$ cat config.mk
export PLATFORM = ihp-sg13g2
export DESIGN_NAME = spy_path_sampler
export DESIGN_NICKNAME = d
export VERILOG_FILES = /design/src/rtl/spy_pkg.sv /design/src/rtl/spy_path_sampler.sv
export SDC_FILE = /design/constraint.sdc
export NUM_CORES = 1
export LEC_CHECK = 0
export BUFFER_PORTS_ARGS = -buffer_cell sg13g2_buf_2
export CAP_MARGIN = 15
export CORE_MARGIN = 30
export CORE_UTILIZATION = 63
export DETAILED_ROUTE_END_ITERATION = 12
export GPL_ROUTABILITY_DRIVEN = 0
export GPL_TIMING_DRIVEN = 0
export PLACE_DENSITY = 0.87
export SLEW_MARGIN = 25
export SYNTH_ARGS = -nofsm -noshare
export SYNTH_HDL_FRONTEND = slang
export SYNTH_SLANG_ARGS = --single-unit
$ cat constraint.sdc
create_clock -name clk -period 3.03 [get_ports clk]
set_input_delay 0.1515 -clock clk [delete_from_list [all_inputs] [get_ports clk]]
set_output_delay 0.1515 -clock clk [all_outputs]
set_load 0.01 [all_outputs]
$ cat src/rtl/spy_pkg.sv
// -----------------------------------------------------------------------------
// spy_pkg
// Shared definitions for the spy delay-path launch/capture controller.
//   state_t          : controller FSM states
//   DEF_*            : default widths and timing used by spy_path_sampler
//   counterWidth()   : bits needed for a down-counter that is loaded with maxVal
// -----------------------------------------------------------------------------
package spy_pkg;

  // One measurement trial walks LAUNCH -> WAIT -> CAPTURE -> COMPARE -> SETTLE.
  typedef enum logic [2:0] {
    IDLE    = 3'd0,
    LAUNCH  = 3'd1,
    WAIT    = 3'd2,
    CAPTURE = 3'd3,
    COMPARE = 3'd4,
    SETTLE  = 3'd5,
    DONE    = 3'd6
  } state_t;

  localparam int DEF_CNT_W         = 16;
  localparam int DEF_WAIT_W        = 8;
  localparam int DEF_SETTLE_CYCLES = 4;

  // Width of a counter that must hold values 0..maxVal, never narrower than 1.
  function automatic int counterWidth(input int maxVal);
    if (maxVal < 2) begin
      return 1;
    end
    return $clog2(maxVal + 1);
  endfunction

endpackage

$ cat src/rtl/spy_path_sampler.sv
// -----------------------------------------------------------------------------
// spy_path_sampler
// Launch/capture controller wrapped around a chained spy delay path. Each trial
// toggles the registered chain input, samples the chain output wait_cycles+1
// clock periods later and counts samples that disagree with the settled value.
// A non-zero err_count means the chain delay exceeds the capture window.
//
// Ports
//   clk          in   system clock
//   rst_n        in   asynchronous active-low reset
//   start        in   request a batch (only honoured in IDLE)
//   num_trials   in   trials per batch, latched on accept
//   wait_cycles  in   capture window, latched on accept
//   path_input   out  registered launch signal driving the chain input
//   path_result  in   chain output (no timing relation to clk by design)
//   busy         out  high from accept through the DONE cycle
//   done         out  one-cycle pulse at the end of a batch
//   err_count    out  mismatches of the last batch, held until next accept
//   last_sample  out  most recently captured path_result
// -----------------------------------------------------------------------------
module spy_path_sampler
  import spy_pkg::*;
#(
  parameter int CNT_W         = DEF_CNT_W,
  parameter int WAIT_W        = DEF_WAIT_W,
  parameter int SETTLE_CYCLES = DEF_SETTLE_CYCLES,
  parameter bit INVERTING     = 1'b0
) (
  input  logic              clk,
  input  logic              rst_n,
  input  logic              start,
  input  logic [CNT_W-1:0]  num_trials,
  input  logic [WAIT_W-1:0] wait_cycles,
  output logic              path_input,
  input  logic              path_result,
  output logic              busy,
  output logic              done,
  output logic [CNT_W-1:0]  err_count,
  output logic              last_sample
);

  localparam int SET_W = counterWidth(SETTLE_CYCLES);

  state_t            r_state;
  state_t            w_next_state;

  logic [CNT_W-1:0]  r_num_trials;
  logic [CNT_W-1:0]  r_trial;
  logic [CNT_W-1:0]  r_err_count;
  logic [WAIT_W-1:0] r_wait_cycles;
  logic [WAIT_W-1:0] r_wait_cnt;
  logic [SET_W-1:0]  r_settle_cnt;
  logic              r_path_input;
  logic              r_expected;
  logic              r_last_sample;

  logic              w_accept;
  logic              w_last_trial;

  // The trial counter is bumped in COMPARE, so the batch ends when the
  // incremented value would reach the latched trial count.
  assign w_accept     = (r_state == IDLE) && start;
  assign w_last_trial = ((r_trial + CNT_W'(1)) == r_num_trials);

  // State register.
  always_ff @(posedge clk or negedge rst_n) begin
    if (!rst_n) begin
      r_state <= IDLE;
    end else begin
      r_state <= w_next_state;
    end
  end

  // Next-state decode and state-derived outputs. The WAIT counter is loaded
  // with a non-zero value whenever WAIT is entered, so leaving on a count of
  // one gives exactly wait_cycles cycles in WAIT.
  always_comb begin
    w_next_state = r_state;
    busy         = 1'b1;
    done         = 1'b0;
    case (r_state)
      IDLE: begin
        busy = 1'b0;
        if (start) begin
          w_next_state = (num_trials == '0) ? DONE : LAUNCH;
        end
      end
      LAUNCH: begin
        w_next_state = (r_wait_cycles == '0) ? CAPTURE : WAIT;
      end
      WAIT: begin
        if (r_wait_cnt <= WAIT_W'(1)) begin
          w_next_state = CAPTURE;
        end
      end
      CAPTURE: begin
        w_next_state = COMPARE;
      end
      COMPARE: begin
        w_next_state = w_last_trial ? DONE : SETTLE;
      end
      SETTLE: begin
        if (r_settle_cnt <= SET_W'(1)) begin
          w_next_state = LAUNCH;
        end
      end
      DONE: begin
        done         = 1'b1;
        w_next_state = IDLE;
      end
      default: begin
        busy         = 1'b0;
        w_next_state = IDLE;
      end
    endcase
  end

  // Batch configuration and result counters. Inputs are only sampled on
  // accept, so later changes of num_trials or wait_cycles are ignored.
  always_ff @(posedge clk or negedge rst_n) begin
    if (!rst_n) begin
      r_num_trials  <= '0;
      r_wait_cycles <= '0;
      r_trial       <= '0;
      r_err_count   <= '0;
    end else begin
      if (w_accept) begin
        r_num_trials  <= num_trials;
        r_wait_cycles <= wait_cycles;
        r_trial       <= '0;
        r_err_count   <= '0;
      end else if (r_state == COMPARE) begin
        r_trial <= r_trial + CNT_W'(1);
        if (r_last_sample != r_expected) begin
          r_err_count <= r_err_count + CNT_W'(1);
        end
      end
    end
  end

  // Launch and capture registers. path_input toggles on the edge leaving
  // LAUNCH and is otherwise held, so it alternates polarity every trial and
  // persists across batches. The expected settled value follows the new
  // launch level through the chain parity.
  always_ff @(posedge clk or negedge rst_n) begin
    if (!rst_n) begin
      r_path_input  <= 1'b0;
      r_expected    <= 1'b0;
      r_last_sample <= 1'b0;
    end else begin
      if (r_state == LAUNCH) begin
        r_path_input <= ~r_path_input;
        r_expected   <= (~r_path_input) ^ INVERTING;
      end
      if (r_state == CAPTURE) begin
        r_last_sample <= path_result;
      end
    end
  end

  // Window and settle down-counters.
  always_ff @(posedge clk or negedge rst_n) begin
    if (!rst_n) begin
      r_wait_cnt   <= '0;
      r_settle_cnt <= '0;
    end else begin
      case (r_state)
        LAUNCH:  r_wait_cnt   <= r_wait_cycles;
        WAIT:    r_wait_cnt   <= r_wait_cnt - WAIT_W'(1);
        COMPARE: r_settle_cnt <= SET_W'(SETTLE_CYCLES);
        SETTLE:  r_settle_cnt <= r_settle_cnt - SET_W'(1);
        default: begin
        end
      endcase
    end
  end

  assign path_input  = r_path_input;
  assign err_count   = r_err_count;
  assign last_sample = r_last_sample;

endmodule

After elaboration in Yosys (flattened, before gate mapping):

Index checks and enable logic that the tools add are counted.
W data, S select, Z words.

* flip-flop bits (word level): 72
* bits of input ports: 28
* output and inout port bits: 20
* logic and storage cells: 54

* add/sub/neg operators: 4
* order comparisons: 2
* equal/unequal tests: 11
* mux-type cells: 16
* bitwise gates (word level): 1
* reduce and logical (&&, ||, !) cells: 11

Operators by type and width (number)
* $mux W16: 5
* $add A16 B1 Y16 const B: 2
* $pmux W3 S6: 1
* $eq A16 B16 Y1: 1
* $logic_not A16 Y1: 1
* $pmux W8 S2: 1
* $mux W3: 4
* $eq A3 B3 Y1 const B: 3
* $le A8 B1 Y1 const B: 1
* $logic_not A8 Y1: 1
* $reduce_bool A2 Y1: 4
* $sub A8 B1 Y8 const B: 1
* $eq A3 B2 Y1 const B: 2
* $ne A2 B2 Y1 const B: 3
* $pmux W3 S2: 1
* $reduce_or A6 Y1: 1
* $eq A3 B1 Y1 const B: 1
* $le A3 B1 Y1 const B: 1
* $logic_not A3 Y1: 1
* $mux W1: 3
* $reduce_and A3 Y1: 1
* $sub A3 B1 Y3 const B: 1
* $mux W2: 1
* $reduce_and A2 Y1: 1
* 3 further kinds: 3

Longest topological paths before layout:

Gate-level depths: netlist of the first run.

* depth in word-level cells: 4
* gate-level depth with buffers: 9
* gate-level depth less buffers: 6

Least setup slack after synthesis of the first run:

OpenSTA, ideal clock, no wires.

* path type: flip-flop to flip-flop
* from: register r_trial[2]
* to: register r_state[1]
* setup time: 0.118 ns
* data arrival time: 1.258 ns
* required time: 2.912 ns
* slack: 1.654 ns
* stages on the path, launching flop included: 10
* buffers on the path: 3
* clock period less this slack: 1.376 ns
* cell sequence: dfrbpq_1 > buf_8 > and4_1 > buf_8 > and3_1 > buf_2 > mux2_1 > or3_1 > nor4_1 > a21o_1

* longest elaborated chain between the ends: 4

RTL lines
* from (decl): line spy_path_sampler.sv:48 `logic [CNT_W-1:0] r_trial;`
* from (signal assigned): line spy_path_sampler.sv:133 `r_trial <= r_trial + CNT_W'(1);`
* $add A16 B1 Y16: line spy_path_sampler.sv:63 `assign w_last_trial = ((r_trial + CNT_W'(1)) == r_num_trials);`
* $eq A16 B16 Y1: line spy_path_sampler.sv:63
* $mux W2: line spy_path_sampler.sv:100 `w_next_state = w_last_trial ? DONE : SETTLE;`
* $pmux W3 S6: line spy_path_sampler.sv:81 `case (r_state)`
* to (signal assigned): line spy_path_sampler.sv:70 `r_state <= w_next_state;`
* to (decl): line spy_path_sampler.sv:44 `state_t r_state;`

Every way passes these cells.
A chain may end at the register's enable or synchronous reset.

Worst setup path after layout of the first run:

* from: register r_trial[0]
* to: register r_state[1]

Same word-level chain as after synthesis.

==> qor.csv, run 1 <==
metric;value;unit
status;finished with violations;
failing checks;max-fanout violations;
DRC violations left;0;
number of global-route vias before repair;3573;
leakage;239;nW
largest family of logic cells by synthesized area;simple AND/OR/NAND/NOR gates;
RR Endpoint;r_state[1];
H-tree Lvls;4;
Taps Inserted;0;
Slew headroom;0.865;
required time of the critical path;3250;ps
die area;0.0280;mm²
crit-path max FO;8;
First-pass DRT Iterations;4;
root buf cell;buf_4;
initial core utilization;0.641;
RSZ-0062 raised after global routing;false;
endpoints failing setup;0;
Critical Path Sink;r_state[1];
critical path's slowest cell;nor4_1;
DIE WIDTH;167;µm
register bit total from synthesis;72;
total track usage;0.0734;
Multi-input gate area;0.00329;mm²
largest net degree at the start of global routing;17;
Critical Path End Type;register;
CP max stage delay;220;ps
Port Buffers;47;
diode count;0;
clk_skew;7.58;ps
Compound-Gate Fraction of Synth Area;0.111;
Seq/Total Area, Yosys;0.486;
f_max;513;MHz
total stage count of the critical path;11;
Switching Fraction;0.266;
Synth cell types;32;
most area-consuming cells after synthesis;dfrbpq_1 (49%), mux2_1 (7.0%), o21ai_1 (5.5%), nand2_1 (3.7%), nor2_1 (3.6%);
Fin. Hold Viols;0;
Reg2Reg Setup Slack;1080;ps
fin worst setup slack;1080;ps
VDD IR-drop max;0.00426;V
min cycle time layout;1950;ps
post-synth top area cell;dfrbpq_1;
drt via density;6.70;
Layout Nets;568;
Core Region;0.0113;mm²
Routed WL per cell;28.4;µm
I/O pin cnt;48;
Seq pwr share;0.530;
total gr overflow;0;
share of post-route cells with drive strength above 1;0.159;
setup_tns;0;ps
post-placement setup slack;1130;ps
xor/xnor cell area share of the yosys netlist;0.0639;
R2R cell count;11;
number of hold buffers added after cts;12;
CTS Buf Count;17;
Power Internal;0.00254;W
final wirelength;15500;µm
CP delay by family, top;simple AND/OR/NAND/NOR gates;
clk slew on worst S/H paths;40;ps
CP Launch Point;r_trial[0];
Clock Path Buffers;2;
post-synthesis cell area;0.00726;mm²
Post-Route Utilization;0.760;
part of the cycle the worst path needs;0.643;
Final Max Slew Viols;0;
type of origin of the critical path;register;
Die H;167;µm
Clock Latency Late Sink;340;ps
yosys warns;1;
area growth from synthesis to layout;18.5;%
critical path arrival;2170;ps
post-synthesis cell count;430;
max cap viols;0;
Metal3 wire length;6010;µm
Syn Nets;458;
multiplexer share of the synthesized area;0.0699;
TritonCTS clock tree;done;
simple-gate share of the synthesized area;0.208;
setup bufs post-CTS;0;
Pwr Density;403;mW/mm²
WHS Path Cells;2;
net switching power;0.000923;W
clock power share;0.193;
DR WL Metal4;1380;µm
max-fanout violation count;1;
mean post-synth cell area;16.9;µm²
Worst R2R Start;r_trial[0];
fillers;434;
routed vias;3658;
top cell type's share of synthesized area;0.486;
Tightest Hold Check Type;in2reg;
hold_ws;11.2;ps
Cell Chain, Critical Path;buf_8 > buf_1 > and4_1 > buf_8 > buf_1 > and3_1 > buf_2 > mux2_1 > or3_1 > nor4_1 > a21o_1;
Seq. cell area;0.00353;mm²
critical path type;reg2reg;
CP Buf/Inv Count;5;
WL Metal2;8110;µm
Comb pwr share;0.276;
post-CTS sizing;0;
Iter 0 DRT Violations;288;
worst slew pin tran;339;ps
post-detail-place hpwl;11100;µm
antenna violations before repair;0;
Routed Antenna Nets;0;
CTS sink count;72;
row count;28;
first-pass GRT wire length;23500;µm
synth_stat cells, drive strengths merged:
cell    instances
nor3           14
buf            30
xnor2          16
nand3b          3
nor2b           4
inv            21
a221oi          8
a21o            5
nor4           10
nand4          10
nor2           37
nand2b         13
a22oi           6
or3             4
or2             1
mux2           28
and3            2
and4            5
o21ai          44
xor2           16
nand3          16
dfrbpq         72
a21oi          18
and2            9
or4             1
nand2          37
worst reg2reg max path, stage by stage (launching register included):
cell      delay [ps]
dfrbpq_1         190
buf_8             70
buf_1            150
and4_1           210
buf_8             90
buf_1            160
and3_1           160
buf_2            110
mux2_1           170
or3_1            130
nor4_1           220
a21o_1           170
metrics by stage:
stage          total power, W  area, µm²  cells
2_1_floorplan         0.00248       7260    430
3_3_place_gp          0.00268       7690    477
3_5_place_dp          0.00276       7880    503
6_report              0.00347       8610    546
4_1_cts               0.00344       8510    540
5_1_grt               0.00362       8610    546
layer usage:
layer	vias to the layer above	track usage	part of all wire
Metal5	-	0	0
Metal4	0	0.0119	0.089
Metal3	178	0.104	0.39
Metal2	1703	0.189	0.52
Metal1	1777	-	-
placed cells by master (no fill, tap or decap), drive strengths merged:
master,synthesis,routed
nor2b,4,4
nand3b,3,3
nand2b,13,13
nand2,37,37
nor3,14,14
a21o,5,5
nand3,16,16
or2,1,1
and2,9,9
a22oi,6,6
inv,21,29
and3,2,2
nand4,10,10
dfrbpq,72,72
xnor2,16,16
xor2,16,16
dlygate4sd3,0,18
o21ai,44,44
and4,5,5
or3,4,4
buf,30,120
nor4,10,10
mux2,28,28
a221oi,8,8
or4,1,1
nor2,37,37
a21oi,18,18
kinds of logic (layout without fill, tap and decap cells):
| group | Yosys count | in the layout |
|---|---|---|
| AOI/OAI and AO/OA | 81 | 81 |
| xor gates and xnor gates | 32 | 32 |
| buffers and inverters | 51 | 167 |
| DFF | 72 | 72 |
| muxes | 28 | 28 |
| and+or+nand+nor | 166 | 166 |
registers in the layout (all words and copies together) (netlist names):
register,count
r_settle_cnt,3
r_wait_cycles,8
err_count,16
last_sample,1
r_trial,16
r_wait_cnt,8
r_num_trials,16
r_expected,1
r_state,3
how the worst min path moves through the flow:
stage | from | end | slack, ps
finish | num_trials[7] | r_num_trials[7] | 10
CTS | num_trials[9] | r_num_trials[9] | 2
detailed placement | r_wait_cnt[7] | r_wait_cnt[7] | 300
floorplan | rst_n | err_count[0] | 250
global route | num_trials[10] | r_num_trials[10] | 4
global placement | r_wait_cnt[7] | r_wait_cnt[7] | 280
layout make-up:
cell class              count  area share
clock inverters             8     0.00506
flip-flops and latches     72       0.410
inverters                  21      0.0133
plain buffers              30      0.0388
clock buffers              17      0.0455
multi-input cells         307       0.382
repair buffers             91       0.106
power by group through the flow:
stage          registers, W  logic, W  clock network (W)
4_1_cts             0.00183  0.000934           0.000673
3_3_place_gp        0.00183  0.000849                  0
5_1_grt             0.00186   0.00104           0.000718
6_report            0.00184  0.000958           0.000670
3_5_place_dp        0.00184  0.000915                  0
2_1_floorplan       0.00180  0.000678                  0
No activity file was read; power rests on OpenSTA's default activity.
==> run 2, diff against run 1 <==
- CORE_UTILIZATION: 63 -> 53
- PLACE_DENSITY: 0.87 -> 0.78
- clock period: 3.03 -> 1.75 ns (I/O delays scaled with it)
==> qor.csv, run 2 (synthesized netlist as in run 1, its figures left out) <==
metric;value;unit
status;finished with violations;
failing checks;max-fanout violations;
Overall Power;0.00598;W
Comb pwr share;0.279;
commonest non-fill, non-tap cell in the layout;dfrbpq_1;
min cycle time layout;1690;ps
Die H;177;µm
required time of the critical path;1970;ps
Iter 0 DRT Violations;222;
clk_skew;6.67;ps
Seq pwr share;0.529;
DIE WIDTH;177;µm
DRC violations left;0;
number of global-route vias before repair;3449;
root buf cell;buf_4;
clock power share;0.193;
CTS Buf Count;17;
net switching power;0.00156;W
WL Metal2;7860;µm
f_max;593;MHz
largest net degree at the start of global routing;17;
Power Internal;0.00442;W
Tightest Hold Check Type;in2reg;
initial core utilization;0.549;
total track usage;0.0639;
leakage;343;nW
final instance area;0.00874;mm²
Clock Path Buffers;2;
Layout Nets;574;
diode count;0;
CTS sink count;72;
H-tree Lvls;4;
TritonCTS clock tree;done;
VDD IR-drop max;0.00779;V
DR WL Metal4;782;µm
clk slew on worst S/H paths;30;ps
Port Buffers;47;
routed vias;3477;
type of origin of the critical path;register;
Slew headroom;0.858;
Metal3 wire length;5890;µm
post-detail-place hpwl;11100;µm
Clock Latency Late Sink;330;ps
max cap viols;0;
RSZ-0062 raised after global routing;false;
most frequent cells in the layout;dfrbpq_1 (72), buf_2 (57), o21ai_1 (44), nand2_1 (37), buf_1 (36);
drt via density;6.30;
total gr overflow;0;
Post-Route Utilization;0.661;
I/O pin cnt;48;
area growth from synthesis to layout;20.4;%
worst slew pin tran;355;ps
max-fanout violation count;1;
antenna violations before repair;0;
hold_ws;189;ps
final wirelength;14600;µm
endpoints failing setup;0;
Core Region;0.0132;mm²
crit-path max FO;8;
Routed WL per cell;26.4;µm
Pwr Density;683;mW/mm²
Routed Antenna Nets;0;
Taps Inserted;0;
part of the cycle the worst path needs;0.964;
Final Max Slew Viols;0;
critical path type;reg2reg;
setup bufs post-CTS;0;
Switching Fraction;0.261;
Post-DP Area;0.00788;mm²
Critical Path End Type;register;
Fin. Hold Viols;0;
row count;30;
First-pass DRT Iterations;4;
critical path arrival;1900;ps
first-pass GRT wire length;22700;µm
die area;0.0314;mm²
share of post-route cells with drive strength above 1;0.165;
## run 2: final timing paths
kind / start / end / slack, ps / depth (start not counted)
max: r_trial[0] / r_state[1] / 60 / 10
min: start / r_state[1] / 190 / 6
max reg2reg: r_trial[0] / r_state[1] / 60 / 10
min reg2reg: err_count[15] / err_count[15] / 300 / 2
max in group asynchronous: rst_n / r_num_trials[3] / 1100 / 4
min in group asynchronous: rst_n / r_state[1] / 270 / 3
## run 2: layout make-up
cell class	instances	area, µm²
flip-flops and latches	72	3530
inverters	21	114
clock inverters	8	43.5
repair buffers	98	1040
clock buffers	17	392
multi-input cells	307	3300
fillers	619	4480
plain buffers	29	325
## run 2: critical path: stages (launching register included)
cell and delay (ps):
dfrbpq_1 190, buf_8 80, buf_4 100, and4_1 160
buf_8 90, buf_4 100, and3_2 190, mux2_1 180
or3_1 140, nor4_2 200, a21o_1 150
## run 2: repair_timing
item                                    CTS  global route
gates resized for setup                   3             4
pin swaps                                 0             3
hold buffers                             25             0
endpoints found under the hold margin    25             0
endpoints found under the setup margin    2            10
## run 2: metal layers
metal   vias up  global-route usage  part of all wire
Metal5        -                   0            0.0038
Metal4        4             0.00242             0.054
Metal3      117              0.0943              0.40
Metal2     1572               0.167              0.54
Metal1     1784                   -                 -
## run 2: metrics by stage
stage,cells,setup slack (ps),setup TNS (ps)
final,552,62.8,0
after global routing,552,12.2,0
after CTS,553,14.6,0
after detailed placement,503,-131,-223
after global placement,477,214,0
after floorplan,430,374,0
## run 2: power by group through the flow
stage	logic (W)	clock network, W	registers (W)
after global placement	0.00148	0	0.00317
after detailed placement	0.00160	0	0.00318
after CTS	0.00165	0.00117	0.00316
final	0.00166	0.00115	0.00316
after floorplan	0.00117	0	0.00312
after global routing	0.00182	0.00123	0.00320
==> run 3, diff against run 2 <==
--- a/config.mk
+++ b/config.mk
@@ -15,2 +15,3 @@
 export PLACE_DENSITY = 0.78
+export RECOVER_POWER = 100
 export SLEW_MARGIN = 25
==> constraint.sdc (replaced) <==
create_clock -name clk -period 1.75 [get_ports clk]
set_input_delay 0.35 -clock clk [delete_from_list [all_inputs] [get_ports clk]]
set_output_delay 0.35 -clock clk [all_outputs]
set_load 0.01 [all_outputs]
==> qor.csv, run 3 (synthesized netlist as in run 1, its figures left out) <==
metric;value;unit
status;finished with violations;
failing checks;max-fanout violations;
Taps Inserted;0;
leakage;357;nW
DRC violations left;0;
hold_ws;176;ps
dpl cells;503;
Post-Layout Cell Count;527;
Overall Power;0.00590;W
RSZ-0062 raised after global routing;false;
CTS Buf Count;17;
part of the cycle the worst path needs;0.966;
Iter 0 DRT Violations;253;
crit-path max FO;8;
Switching Fraction;0.263;
Fin. Hold Viols;0;
most frequent cells in the layout;dfrbpq_1 (72), buf_1 (63), o21ai_1 (44), nand2_1 (37), nor2_1 (35);
Routed Antenna Nets;0;
Comb pwr share;0.269;
largest net degree at the start of global routing;17;
final instance area;0.00825;mm²
commonest non-fill, non-tap cell in the layout;dfrbpq_1;
Post-DP Area;0.00788;mm²
Seq pwr share;0.535;
DIE WIDTH;177;µm
row count;30;
H-tree Lvls;4;
clock power share;0.196;
Core Region;0.0132;mm²
number of global-route vias before repair;3362;
I/O pin cnt;48;
routed vias;3379;
area growth from synthesis to layout;13.6;%
number of hold buffers added after cts;0;
critical path type;reg2reg;
post-detail-place hpwl;11100;µm
CP max stage delay;200;ps
type of origin of the critical path;register;
most used cell, CP;buf_4;
VDD IR-drop max;0.00795;V
Die H;177;µm
critical path's slowest cell;nor4_2;
CP delay by family, top;simple AND/OR/NAND/NOR gates;
diode count;0;
min cycle time layout;1690;ps
net switching power;0.00155;W
die area;0.0314;mm²
Pwr Density;715;mW/mm²
clk slew on worst S/H paths;30;ps
max-fanout violation count;1;
worst slew pin tran;350;ps
Layout Nets;549;
CP Buf/Inv Count;4;
Final Max Slew Viols;0;
fillers;677;
Cell Chain, Critical Path;buf_8 > buf_4 > and4_1 > buf_4 > buf_4 > and3_2 > mux2_1 > or3_1 > nor4_2 > a21o_1;
root buf cell;buf_4;
total track usage;0.0622;
Post-Route Utilization;0.624;
initial core utilization;0.549;
setup bufs post-CTS;0;
Port Buffers;47;
Power Internal;0.00435;W
First-pass DRT Iterations;4;
final wirelength;14300;µm
total gr overflow;0;
share of post-route cells with drive strength above 1;0.121;
TritonCTS clock tree;done;
Clock Path Buffers;2;
required time of the critical path;1970;ps
critical path arrival;1910;ps
f_max;592;MHz
Tightest Hold Check Type;in2reg;
clk_skew;3.56;ps
first-pass GRT wire length;22100;µm
CTS sink count;72;
Slew headroom;0.861;
drt via density;6.41;
endpoints failing setup;0;
Clock Latency Late Sink;330;ps
Critical Path End Type;register;
max cap viols;0;
Routed WL per cell;27.1;µm
antenna violations before repair;0;
-- run 3: cell count changes in the layout (fill, tap and decap cells not counted), sizes merged --
cell / previous run / this run
dlygate4sd3: 25 / 0
-- run 3: layout make-up --
cell class / count / area (µm²) / area share
clock inverter: 8 / 43.5 / 0.00528
inverter: 21 / 114 / 0.0139
clock buffer: 17 / 392 / 0.0475
timing repair buffer: 73 / 591 / 0.0717
multi-input combinational: 307 / 3300 / 0.400
sequential: 72 / 3530 / 0.427
buffer: 29 / 279 / 0.0339
-- run 3: routing by layer --
metal   global-route usage  up-vias  share of wire  wire (µm)
Metal5                   0        -              0          0
Metal4             0.00242        0          0.039        552
Metal3              0.0926      102           0.41       5860
Metal2               0.162     1542           0.55       7840
Metal1                   -     1735              -          -
-- run 3: stage by stage --
stage               setup slack [ps]  TNS (ps)
finish                          59.8         0
floorplan                        374         0
detailed placement              -131      -223
global placement                 214         0
CTS                             14.6         0
global route                    10.5         0
-- run 3: worst paths after layout --
path                            slack (ps)                to           start  cells after the start
worst max-delay path                    60        r_state[1]      r_trial[0]                     10
worst min-delay path                   180  r_wait_cycles[4]  wait_cycles[4]                      3
worst max register to register          60        r_state[1]      r_trial[0]                     10
worst min register to register         300     err_count[15]   err_count[15]                      2
max in group asynchronous              840   r_num_trials[3]           rst_n                      4
min in group asynchronous              520       r_trial[14]           rst_n                      3
-- run 3: power by group through the flow --
stage / Sequential [W] / Combinational [W] / Clock (W)
2_1_floorplan: 0.00312 / 0.00117 / 0
3_3_place_gp: 0.00317 / 0.00148 / 0
3_5_place_dp: 0.00318 / 0.00160 / 0
4_1_cts: 0.00316 / 0.00161 / 0.00117
5_1_grt: 0.00320 / 0.00174 / 0.00123
6_report: 0.00316 / 0.00159 / 0.00115
-- run 3: tightest hold or removal path: stages --
cell and delay [ps]:
buf_2 60, nand2_1 30, o21ai_1 40
-- run 3: timing repair --
item                                    4_1_cts  5_1_grt
endpoints found under the setup margin        2       10
resized for setup                             3        4
pin swaps                                     0        3
